$ cat src/rtl/memory_dumper.sv
// memory_dumper: streams a contiguous window of the 32x8 RAM to a host as (addr, data) words.
// Reads pass through a 2-stage in-flight pipe and land in a 4-entry FIFO guarded by a credit check.
module memory_dumper (
  input  logic       clock,
  input  logic       reset,
  input  logic       dump_start,
  input  logic [4:0] dump_base,
  input  logic [5:0] dump_count,
  input  logic [7:0] mem_read_data,
  output logic [4:0] mem_addr,
  output logic       mem_read_req,
  output logic [7:0] out_data,
  output logic [4:0] out_addr,
  output logic       out_valid,
  input  logic       out_ready,
  output logic       dump_busy,
  output logic       dump_done
);

  typedef enum logic [1:0] {IDLE, READ, DRAIN, DONE} state_t;

  state_t     state, state_next;
  logic [5:0] issue_left;
  logic [4:0] next_addr;
  logic [4:0] mem_addr_q;

  // In-flight pipe: stage 1 holds the read issued on the last edge, stage 2 is captured next edge.
  logic       s1_valid, s2_valid;
  logic [4:0] s1_addr, s2_addr;

  logic [7:0] fifo_data [4];
  logic [4:0] fifo_addr [4];
  logic [1:0] wr_ptr, rd_ptr;
  logic [2:0] occ;

  logic [5:0] eff_count;
  logic [2:0] credit;
  logic       start_ok, issue, capture, pop;

  always_comb begin
    eff_count = (dump_count > 6'd32) ? 6'd32 : dump_count;
    credit    = occ + {2'b00, s1_valid} + {2'b00, s2_valid};
    start_ok  = (state == IDLE) && dump_start;
    // A pop in this cycle does not free a slot for issue; only settled occupancy counts.
    issue     = (state == READ) && (issue_left != 6'd0) && (credit < 3'd4);
    capture   = s2_valid;
    pop       = (occ != 3'd0) && out_ready;
  end

  // NOTE: state_next is given its default before the case so no path leaves it unassigned (no latch).
  always_comb begin
    state_next = state;
    case (state)
      IDLE: begin
        if (dump_start) state_next = (eff_count != 6'd0) ? READ : DONE;
      end
      READ: begin
        if ((issue_left == 6'd0) || (issue && (issue_left == 6'd1))) state_next = DRAIN;
      end
      DRAIN: begin
        if (!s1_valid && !s2_valid && ((occ == 3'd0) || ((occ == 3'd1) && pop)))
          state_next = DONE;
      end
      DONE:    state_next = IDLE;
      default: state_next = IDLE;
    endcase
  end

  // NOTE: all sequential state uses non-blocking assignments so every register sees pre-edge values.
  always_ff @(posedge clock or posedge reset) begin
    if (reset) begin
      state <= IDLE;
    end else begin
      state <= state_next;
    end
  end

  always_ff @(posedge clock or posedge reset) begin
    if (reset) begin
      issue_left <= '0;
      next_addr  <= '0;
      mem_addr_q <= '0;
      s1_valid   <= 1'b0;
      s2_valid   <= 1'b0;
      s1_addr    <= '0;
      s2_addr    <= '0;
    end else begin
      if (start_ok && (eff_count != 6'd0)) begin
        issue_left <= eff_count;
        next_addr  <= dump_base;
      end else if (issue) begin
        issue_left <= issue_left - 6'd1;
        next_addr  <= next_addr + 5'd1;
        mem_addr_q <= next_addr;
      end
      s1_valid <= issue;
      if (issue) s1_addr <= next_addr;
      s2_valid <= s1_valid;
      s2_addr  <= s1_addr;
    end
  end

  // NOTE: FIFO storage is reset too, so out_data/out_addr read 0 after reset instead of stale words.
  always_ff @(posedge clock or posedge reset) begin
    if (reset) begin
      for (int i = 0; i < 4; i++) begin
        fifo_data[i] <= '0;
        fifo_addr[i] <= '0;
      end
      wr_ptr <= '0;
      rd_ptr <= '0;
      occ    <= '0;
    end else begin
      if (capture) begin
        fifo_data[wr_ptr] <= mem_read_data;
        fifo_addr[wr_ptr] <= s2_addr;
        wr_ptr            <= wr_ptr + 2'd1;
      end
      if (pop) rd_ptr <= rd_ptr + 2'd1;
      occ <= occ + {2'b00, capture} - {2'b00, pop};
    end
  end

  assign mem_addr     = mem_addr_q;
  assign mem_read_req = (state != IDLE);
  assign dump_busy    = (state != IDLE);
  assign dump_done    = (state == DONE);
  assign out_valid    = (occ != 3'd0);
  assign out_data     = fifo_data[rd_ptr];
  assign out_addr     = fifo_addr[rd_ptr];

endmodule

$ cat config.mk
export PLATFORM = asap7
export DESIGN_NAME = memory_dumper
export DESIGN_NICKNAME = d
export VERILOG_FILES = /design/src/rtl/memory_dumper.sv
export SDC_FILE = /design/constraint.sdc
export NUM_CORES = 1
export LEC_CHECK = 0
export BUFFER_PORTS_ARGS = -buffer_cell BUFx2_ASAP7_75t_R
export CORE_ASPECT_RATIO = 1.2
export CORE_MARGIN = 1
export CORE_UTILIZATION = 45
export CORNER = TC
export DETAILED_ROUTE_END_ITERATION = 10
export HOLD_SLACK_MARGIN = 6.0
export PLACE_DENSITY_LB_ADDON = 0.05
export SYNTH_ARGS = -nofsm -noshare
export SYNTH_HDL_FRONTEND = slang
export SYNTH_SLANG_ARGS = --single-unit
export TNS_END_PERCENT = 10
$ cat constraint.sdc
# times in ps, capacitances in fF
create_clock -name clock -period 300 [get_ports clock]
set_input_delay 15 -clock clock [delete_from_list [all_inputs] [get_ports clock]]
set_output_delay 15 -clock clock [all_outputs]
set_load 1 [all_outputs]
# Yosys cells after proc, flatten, opt, wreduce, memory -nomap -nowiden
# Index checks and enable logic that the tools add are counted.
[op_classes]
n_lt_le_gt_ge = 5
reduce_logical = 24
bitwise = 3
n_mux = 22
n_eq_ne = 8
addsub = 8
[ops]
columns = ["cell", "count"]
rows = [
  ["bitwise mux 32 bit", 1],
  ["2-to-1 mux 5 bit", 5],
  ["2-to-1 mux 8 bit", 3],
  ["bitwise mux 20 bit", 1],
  ["2-to-1 mux 6 bit", 3],
  ["binary-select mux 8 bit (select 2 bit)", 1],
  ["demux 8 bit (select 2 bit)", 1],
  ["nonzero test 6 bit", 2],
  ["binary-select mux 5 bit (select 2 bit)", 1],
  ["demux 5 bit (select 2 bit)", 1],
  ["logical AND 1 bit", 10],
  ["adder 3 x 1 -> 3 bit", 3],
  ["2-to-1 mux 2 bit", 4],
  ["case mux 2 bit (4 select lines)", 1],
  ["== test 6 x 1 -> 1 bit (second input constant)", 1],
  ["greater-or-equal comparator 3 bit (second input constant)", 2],
  ["greater-than comparator 6 bit (second input constant)", 1],
  ["logical NOT 6 bit", 1],
  ["NOT 2 -> 3 bit", 2],
  ["subtractor 6 x 1 -> 6 bit (second input constant)", 1],
  ["adder 5 x 1 -> 5 bit (second input constant)", 1],
  ["adder 2 x 1 -> 2 bit (second input constant)", 2],
  ["== test 2 bit (second input constant)", 2],
  ["inequality test 2 bit (second input constant)", 2],
  ["other kinds (15)", 18],
]
[totals]
output_inout_bits = 22
register_bits = 89
inputBits = 23
elab_cells = 89

# Logic depth before layout (Yosys ltp)
# Gate-level depths: netlist of the first run.
[logic_depth]
word_depth = 8
depth_mapped = 7
mapped_depth_nobuf = 6

# Least setup slack after synthesis of the first run
# OpenSTA, ideal clock, no wires.
[synth_timing]
path_type = "reg-to-reg"
from = "register occ[1]"
to = "register occ[2]"
arrival_ps = 263.3
slack_ps = 17.8
stages_incl_launch_ff = 7
setup_time_ps = 19.0
period_less_slack_ps = 282.2
n_path_buf = 0
cell_sequence = "DFFASRHQNx1 NAND3x1 AND2x2 NAND2x1 FAx1 XNOR2x2 XNOR2x2"
[synth_between]
elab_chain_cells = 3
word_cells_on_any_way = 4
cone_classes = "2 x add/sub; 2 x reduce/logical"
[synth_rtl]
columns = ["element", "line", "source"]
rows = [
  ["from (decl)", "34", "logic [2:0] occ;"],
  ["from (signal assigned)", "120", "occ <= occ + {2'b00, capture} - {2'b00, pop};"],
  ["nonzero test 3 bit", "n/a", ""],
  ["net out_valid", "14", "output logic out_valid,"],
  ["logical AND 1 bit", "47", "pop = (occ != 3'd0) && out_ready;"],
  ["subtractor 3 x 1 -> 3 bit", "120", ""],
]
# The timed path passes the listed nets, and every way through them passes these cells.
# A chain may end at the register's enable or synchronous reset.

# Worst setup path after layout of the first run
[layout_timing]
from = "register rd_ptr[0]"
to = "output out_addr[4]"
[layout_between]
elab_chain_cells = 4
[layout_rtl]
columns = ["element", "line", "source"]
rows = [
  ["from (decl)", "33", "logic [1:0] wr_ptr, rd_ptr;"],
  ["from (signal assigned)", "119", "if (pop) rd_ptr <= rd_ptr + 2'd1;"],
  ["NOT 2 -> 3 bit (implied by the code)", "130", "assign out_addr = fifo_addr[rd_ptr];"],
  ["binary-select mux 5 bit (select 2 bit)", "130", ""],
  ["2-to-1 mux 5 bit (implied by the code) (2 in a row)", "130", ""],
  ["to (decl)", "13", "output logic [4:0] out_addr,"],
]
# No other way between the ends. The select of a mux whose other input is x is not followed.

==> impl_metrics.prom, run 1 <==
# TYPE chip_impl_metric gauge
chip_impl_metric{name="async_reset_ff_frac",unit=""} 1.00
chip_impl_metric{name="layout_area_overhead",unit="%"} 23.1
chip_impl_metric{name="worstMarginPinSlew",unit="ps"} 133
chip_impl_metric{name="synth_fa_ha_area_frac",unit=""} 0.00534
chip_impl_metric{name="dieHeight",unit="um"} 14.9
chip_impl_metric{name="synth-compound-area-share",unit=""} 0.214
chip_impl_info{name="cts_tree",value="done"} 1
chip_impl_metric{name="io_port_bufs",unit=""} 44
chip_impl_metric{name="via_count",unit=""} 4246
chip_impl_metric{name="die_x",unit="um"} 12.8
chip_impl_info{name="commonest_non_fill_non_tap_cell_in_the_layout",value="BUFx2_ASAP7_75t_R"} 1
chip_impl_metric{name="layout_min_cycle_time",unit="ps"} 289
chip_impl_metric{name="grt_pass1_wl",unit="um"} 1940
chip_impl_metric{name="worst_ep_arrival_time",unit="ps"} 274
chip_impl_info{name="ys.flop_type",value="DFFASRHQNx1_ASAP7_75t_R"} 1
chip_impl_metric{name="clk_path_buf_depth",unit=""} 2
chip_impl_info{name="setup.worst_path.end_class",value="output pin"} 1
chip_impl_metric{name="p_leak",unit="nW"} 49.4
chip_impl_metric{name="synth_instances",unit=""} 417
chip_impl_metric{name="core_area",unit="um^2"} 136
chip_impl_metric{name="r2r_setup_slack",unit="ps"} 19
chip_impl_metric{name="detail_route.drc_violations",unit=""} 0
chip_impl_metric{name="mappedNetlistArea",unit="um^2"} 62.8
chip_impl_metric{name="routabilityCongestion",unit=""} 0.524
chip_impl_metric{name="worst-path-max-fanout",unit=""} 40
chip_impl_metric{name="relSlewSlack",unit=""} 0.585
chip_impl_metric{name="totalWireLength",unit="um"} 1150
chip_impl_metric{name="fmax",unit="GHz"} 3.46
chip_impl_metric{name="std_cell_rows",unit=""} 47
chip_impl_info{name="synth_comb_area_leader",value="compound AO/OA/AOI/OAI gates"} 1
chip_impl_metric{name="report.final.slew_viol_count",unit=""} 0
chip_impl_metric{name="routed_wire_length_per_instance",unit="um"} 1.66
chip_impl_metric{name="synth_simple_gate_area_share",unit=""} 0.189
chip_impl_metric{name="cap_violations",unit=""} 0
chip_impl_metric{name="post_drt_via_cell_ratio",unit=""} 6.15
chip_impl_metric{name="grt_overflow",unit=""} 0
chip_impl_metric{name="cts_inserted_buffers",unit=""} 9
chip_impl_metric{name="postLayoutCellArea",unit="um^2"} 77.3
chip_impl_metric{name="portion_of_the_post_synthesis_area_used_by_sequential_elements",unit=""} 0.507
chip_impl_metric{name="placed_area",unit="um^2"} 72.4
chip_impl_info{name="hold_class",value="in2reg"} 1
chip_impl_metric{name="dp_cells",unit=""} 633
chip_impl_metric{name="cts_htree_levels",unit=""} 3
chip_impl_metric{name="endpoints_failing_hold",unit=""} 0
chip_impl_metric{name="timing.final.setup_violations",unit=""} 0
chip_impl_metric{name="synthesis.area_per_instance",unit="um^2"} 0.151
chip_impl_metric{name="finalNetCount",unit=""} 616
chip_impl_metric{name="clk-insertion-delay-late",unit="ps"} 63
chip_impl_metric{name="io_pins",unit=""} 45
chip_impl_metric{name="worstPathRequired",unit="ps"} 285
chip_impl_info{name="path_class",value="reg2out"} 1
chip_impl_metric{name="first_global_vias",unit=""} 4119
chip_impl_metric{name="cts.clk_slew.worst_paths",unit="ps"} 24
chip_impl_info{name="mostFrequentLayoutCells",value="BUFx2_ASAP7_75t_R, DFFASRHQNx1_ASAP7_75t_R, TIEHIx1_ASAP7_75t_R"} 1
chip_impl_metric{name="vdd_drop_max",unit="mV"} 9.69
chip_impl_metric{name="power_density",unit="mW/mm^2"} 24100
chip_impl_info{name="yosys-top-cells-area",value="DFFASRHQNx1_ASAP7_75t_R, NAND2x1_ASAP7_75t_R, OA21x2_ASAP7_75t_R"} 1
chip_impl_metric{name="drt_iter0_drc",unit=""} 102
chip_impl_info{name="rsz0062_at_grt",value="true"} 1
chip_impl_metric{name="synthXorXnorAreaFrac",unit=""} 0.0230
chip_impl_metric{name="place_hpwl",unit="um"} 770
chip_impl_info{name="status",value="complete, no violations"} 1
chip_impl_metric{name="synth.distinct_cells",unit=""} 35
chip_impl_metric{name="detail_route.first_pass.iterations",unit=""} 3
chip_impl_info{name="timing.critical_path.from_type",value="register"} 1
chip_impl_info{name="clock-root-buffer",value="BUFx4_ASAP7_75t_R"} 1
chip_impl_metric{name="maximum_number_of_pins_on_one_net_before_global_route_repair",unit=""} 41
chip_impl_metric{name="ys_warn_count",unit=""} 1
chip_impl_metric{name="groute.usage.overall",unit=""} 0.0771
chip_impl_metric{name="drt.antenna.violating_nets",unit=""} 0
chip_impl_metric{name="cts_sinks",unit=""} 84
chip_impl_metric{name="floorplan.die_area",unit="um^2"} 191
chip_impl_metric{name="synth.top_cell.area_share",unit=""} 0.507
chip_impl_metric{name="layout-drive-gt1-share",unit=""} 0.399
chip_impl_metric{name="setup_skew_after_layout",unit="ps"} 4.00
chip_impl_metric{name="synth_seq_cells",unit=""} 84
chip_impl_info{name="yosys.area.top_type",value="DFFASRHQNx1_ASAP7_75t_R"} 1
chip_impl_metric{name="portion_of_the_clock_cycle_consumed_by_the_worst_path_in_the_final_layout",unit=""} 0.963
chip_impl_metric{name="floorplan.initialDensity",unit=""} 0.461
chip_impl_metric{name="antennaDiodeCount",unit=""} 0
chip_impl_metric{name="layoutNonFillerInstCount",unit=""} 690
per-stage QoR:
| step | total power [mW] | worst slack (ps) | setup TNS (ps) | util | hold WS, ps |
|---|---|---|---|---|---|
| finish | 1.86 | 11.0 | 0 | 0.567 | 7.38 |
| global placement | 1.64 | 31.3 | 0 | 0.531 | 40.7 |
| detailed placement | 1.65 | 27.2 | 0 | 0.531 | 41.0 |
| floorplan | 1.48 | 17.8 | 0 | - | 22.9 |
| global route | 1.94 | -0.125 | -0.186 | 0.567 | 6.09 |
| CTS | 1.87 | 2.43 | 0 | 0.566 | 6.13 |
worst max-delay path, cell delays in order (launching register included):
cell and delay [ps]:
DFFASRHQNx1_ASAP7_75t_R 61, BUFx5_ASAP7_75t_R 52, NAND2x1_ASAP7_75t_R 14, OA211x2_ASAP7_75t_R 37
AO21x1_ASAP7_75t_R 24, BUFx2_ASAP7_75t_R 21
repair_timing:
action                     4_1_cts  5_1_grt
hold endpoints to repair        75        1
hold buffers                    41        1
cloned                           0        0
setup endpoints to repair       13       13
setup buffers                    0        0
resized for setup                2        1
synth_stat cells (all sizes together) (3+ instances only):
cell type  instances
NOR2               7
AND4               3
OR2               18
INV               39
OA21              59
NAND2             76
OA211             18
DFFASRHQN         84
AND5               3
XNOR2              7
AND2               5
AND3               7
BUF               26
OAI21             19
AO21              19
OR3                9
final cells by class:
cell class / instances / area [um^2]
timing repair buffer: 107 / 8.37
clock buffer: 15 / 1.82
multi-input combinational: 267 / 27.1
sequential: 84 / 31.8
fill: 733 / 59.0
tie: 84 / 3.67
inverter: 39 / 1.75
tap: 94 / 2.74
kinds of logic (layout without fill, tap and decap cells):
family / after synthesis / count (layout)
and+or+nand+nor: 132 / 132
AOI/OAI and AO/OA: 124 / 124
DFF: 84 / 84
buffers and inverters: 65 / 161
xor gates and xnor gates: 9 / 9
adders and majority gates: 2 / 2
other: 1 / 84
sequential cells by signal (all words and copies together) (netlist names), 2 cells and up:
| name | flops |
|---|---|
| fifo_addr | 20 |
| fifo_data | 32 |
| issue_left | 6 |
| mem_addr | 5 |
| next_addr | 5 |
| occ | 3 |
| rd_ptr | 2 |
| s2_addr | 5 |
| state | 2 |
| wr_ptr | 2 |
where the power goes:
group / internal [mW] / switching (mW)
Clock: 0.110 / 0.104
Combinational: 0.519 / 0.407
Sequential: 0.586 / 0.138
Total: 1.22 / 0.648
routing by layer:
layer  up-vias  track usage  wire [um]
M7           -            0          0
M6           0            0          0
M5           0       0.0242         30
M4          31       0.0206         67
M3         141        0.162        613
M2        2431        0.169        436
M1        1643            -          -
final timing paths:
check / endpoint / cells past startpoint / startpoint
worst min register to register: s2_addr[4] / 1 / mem_addr[4]
worst min-delay path: next_addr[3] / 5 / dump_base[3]
max in group asynchronous: fifo_data[23] / 5 / reset
worst max register to register: next_addr[1] / 7 / occ[0]
min in group asynchronous: s2_addr[3] / 4 / reset
worst max-delay path: out_addr[4] / 5 / rd_ptr[0]
(Power assumes the default switching activity.)
==> run 2: changes to the inputs <==
--- a/config.mk
+++ b/config.mk
@@ -10,6 +10,7 @@
 export CORE_MARGIN = 1
 export CORE_UTILIZATION = 45
 export CORNER = TC
+export CTS_BUF_LIST = BUFx16f_ASAP7_75t_R
 export DETAILED_ROUTE_END_ITERATION = 10
 export HOLD_SLACK_MARGIN = 6.0
 export PLACE_DENSITY_LB_ADDON = 0.05
==> impl_metrics.prom, run 2 (synthesis results as in run 1) <==
# TYPE chip_impl_metric gauge
chip_impl_info{name="status",value="complete, no violations"} 1
chip_impl_info{name="cts_tree",value="done"} 1
chip_impl_metric{name="std_cell_rows",unit=""} 47
chip_impl_metric{name="detail_route.first_pass.iterations",unit=""} 3
chip_impl_metric{name="routedLengthm2",unit="um"} 435
chip_impl_metric{name="dr_wl_m3",unit="um"} 591
chip_impl_info{name="rsz0062_at_grt",value="false"} 1
chip_impl_metric{name="postCtsSetupBuffers",unit=""} 0
chip_impl_metric{name="io_pins",unit=""} 45
chip_impl_info{name="setup.worst_path.end_class",value="output pin"} 1
chip_impl_metric{name="clk-insertion-delay-late",unit="ps"} 47
chip_impl_metric{name="post_drt_via_cell_ratio",unit=""} 6.25
chip_impl_metric{name="groute.usage.overall",unit=""} 0.0754
chip_impl_metric{name="p_leak",unit="nW"} 50.3
chip_impl_metric{name="antennaDiodeCount",unit=""} 0
chip_impl_metric{name="min_delay_path_depth",unit=""} 4
chip_impl_metric{name="via_count",unit=""} 4165
chip_impl_metric{name="grt_pass1_wl",unit="um"} 1900
chip_impl_metric{name="flip_flop_count_of_the_largest_register_after_layout",unit=""} 32
chip_impl_metric{name="setup_skew_after_layout",unit="ps"} 3.90
chip_impl_metric{name="cts_inserted_buffers",unit=""} 9
chip_impl_metric{name="post_cts.resized_instances",unit=""} 0
chip_impl_metric{name="routabilityCongestion",unit=""} 0.524
chip_impl_metric{name="final.setup.tns",unit="ps"} 0
chip_impl_metric{name="worst_ep_arrival_time",unit="ps"} 271
chip_impl_metric{name="floorplan.initialDensity",unit=""} 0.461
chip_impl_metric{name="fmax",unit="GHz"} 3.50
chip_impl_metric{name="report.final.slew_viol_count",unit=""} 0
chip_impl_metric{name="core_area",unit="um^2"} 136
chip_impl_metric{name="floorplan.die_area",unit="um^2"} 191
chip_impl_metric{name="dieHeight",unit="um"} 14.9
chip_impl_metric{name="final_util",unit=""} 0.564
chip_impl_metric{name="portion_of_the_clock_cycle_consumed_by_the_worst_path_in_the_final_layout",unit=""} 0.953
chip_impl_metric{name="maximum_number_of_pins_on_one_net_before_global_route_repair",unit=""} 41
chip_impl_metric{name="multi_input_area",unit="um^2"} 27.1
chip_impl_metric{name="endpoints_failing_hold",unit=""} 0
chip_impl_metric{name="quantity_of_hold_fixing_buffers_added_after_cts",unit=""} 18
chip_impl_metric{name="finalNetCount",unit=""} 592
chip_impl_metric{name="cts_htree_levels",unit=""} 3
chip_impl_metric{name="grt_overflow",unit=""} 0
chip_impl_metric{name="first_global_vias",unit=""} 4006
chip_impl_metric{name="worst-path-max-fanout",unit=""} 40
chip_impl_metric{name="worst_r2r_path_depth",unit=""} 6
chip_impl_metric{name="wl_m4",unit="um"} 70
chip_impl_info{name="clock-root-buffer",value="BUFx16f_ASAP7_75t_R"} 1
chip_impl_metric{name="cts_sinks",unit=""} 84
chip_impl_metric{name="cap_violations",unit=""} 0
chip_impl_metric{name="timing.final.setup_violations",unit=""} 0
chip_impl_metric{name="detail_route.drc_violations",unit=""} 0
chip_impl_metric{name="vdd_drop_max",unit="mV"} 10.5
chip_impl_metric{name="die_x",unit="um"} 12.8
chip_impl_info{name="reg.largest.list",value="fifo_data (32), fifo_addr (20), issue_left (6)"} 1
chip_impl_metric{name="totalWireLength",unit="um"} 1130
chip_impl_metric{name="n_fill_cell",unit=""} 741
chip_impl_info{name="hold_class",value="in2reg"} 1
chip_impl_metric{name="relSlewSlack",unit=""} 0.580
chip_impl_metric{name="worstMarginPinSlew",unit="ps"} 135
chip_impl_metric{name="routed_wire_length_per_instance",unit="um"} 1.69
chip_impl_metric{name="power_density",unit="mW/mm^2"} 25800
chip_impl_metric{name="clk_path_buf_depth",unit=""} 2
chip_impl_metric{name="drt.antenna.violating_nets",unit=""} 0
chip_impl_metric{name="place_hpwl",unit="um"} 770
chip_impl_metric{name="cts.clk_slew.worst_paths",unit="ps"} 11
chip_impl_metric{name="layout_min_cycle_time",unit="ps"} 286
chip_impl_metric{name="drt_iter0_drc",unit=""} 96
chip_impl_info{name="mostFrequentLayoutCells",value="DFFASRHQNx1_ASAP7_75t_R, TIEHIx1_ASAP7_75t_R, NAND2x1_ASAP7_75t_R"} 1
chip_impl_info{name="timing.critical_path.from_type",value="register"} 1
chip_impl_metric{name="worstPathRequired",unit="ps"} 285
chip_impl_metric{name="layout-drive-gt1-share",unit=""} 0.371
chip_impl_info{name="path_class",value="reg2out"} 1
chip_impl_metric{name="layout_area_overhead",unit="%"} 22.5
chip_impl_metric{name="layout.area.seq",unit="um^2"} 31.8
chip_impl_metric{name="io_port_bufs",unit=""} 44
chip_impl_info{name="registers.top_by_ff_count",value="fifo_data"} 1
[run 2: cell types whose count changed in the layout (fill, tap and decap cells not counted)]
| cell | previous run | this run |
|---|---|---|
| BUFx3_ASAP7_75t_R | 16 | 17 |
| INVx1_ASAP7_75t_R | 37 | 39 |
| BUFx5_ASAP7_75t_R | 1 | 0 |
| BUFx4_ASAP7_75t_R | 9 | 0 |
| INVx2_ASAP7_75t_R | 1 | 5 |
| BUFx16f_ASAP7_75t_R | 0 | 9 |
| BUFx10_ASAP7_75t_R | 2 | 0 |
| BUFx8_ASAP7_75t_R | 2 | 0 |
| BUFx2_ASAP7_75t_R | 88 | 62 |
[run 2: per-layer routing]
layer | GRT usage | share of wire | vias to the layer above
M7 | 0 | 0 | -
M6 | 0 | 0 | 0
M5 | 0.0207 | 0.025 | 0
M4 | 0.0206 | 0.062 | 30
M3 | 0.157 | 0.53 | 160
M2 | 0.170 | 0.39 | 2380
M1 | - | - | 1595
[run 2: worst max-delay path: stages, from the launching register on]
cell,delay (ps)
DFFASRHQNx1_ASAP7_75t_R,57
BUFx3_ASAP7_75t_R,64
NAND2x1_ASAP7_75t_R,16
OA211x2_ASAP7_75t_R,39
AO21x1_ASAP7_75t_R,24
BUFx2_ASAP7_75t_R,21
[run 2: worst paths after layout]
| check | startpoint | endpoint | slack [ps] |
|---|---|---|---|
| worst max-delay path | rd_ptr[0] | out_addr[4] | 14 |
| worst min-delay path | dump_start | state[0] | 9 |
| worst max register to register | occ[0] | next_addr[4] | 26 |
| worst min register to register | mem_addr[2] | s2_addr[2] | 53 |
| max in group asynchronous | reset | fifo_data[0] | 186 |
| min in group asynchronous | reset | s2_addr[3] | 15 |
[run 2: final cells by class]
cell class | count | area share
sequential | 84 | 0.414
multi-input combinational | 267 | 0.353
timing repair buffer | 83 | 0.0857
tie | 84 | 0.0478
clock buffer | 9 | 0.0375
tap | 94 | 0.0356
inverter | 39 | 0.0227
clock inverter | 6 | 0.00417
[run 2: stage by stage]
| stage | setup slack (ps) | cells | instance area (um^2) | hold WS [ps] | total power, mW |
|---|---|---|---|---|---|
| after floorplan | 17.8 | 500 | 66.4 | 22.9 | 1.48 |
| after global placement | 31.3 | 633 | 72.4 | 40.7 | 1.64 |
| after detailed placement | 27.2 | 633 | 72.4 | 41.0 | 1.65 |
| after CTS | 13.0 | 666 | 76.9 | 7.42 | 2.00 |
| after global routing | 5.31 | 666 | 76.9 | 9.64 | 2.06 |
| final | 14.2 | 666 | 76.9 | 8.57 | 1.98 |
[run 2: report_power, final]
part | total, mW | internal (mW) | switching [mW]
sequential | 0.729 | 0.591 | 0.138
combinational | 0.917 | 0.512 | 0.405
clock | 0.338 | 0.209 | 0.129
total | 1.98 | 1.31 | 0.671
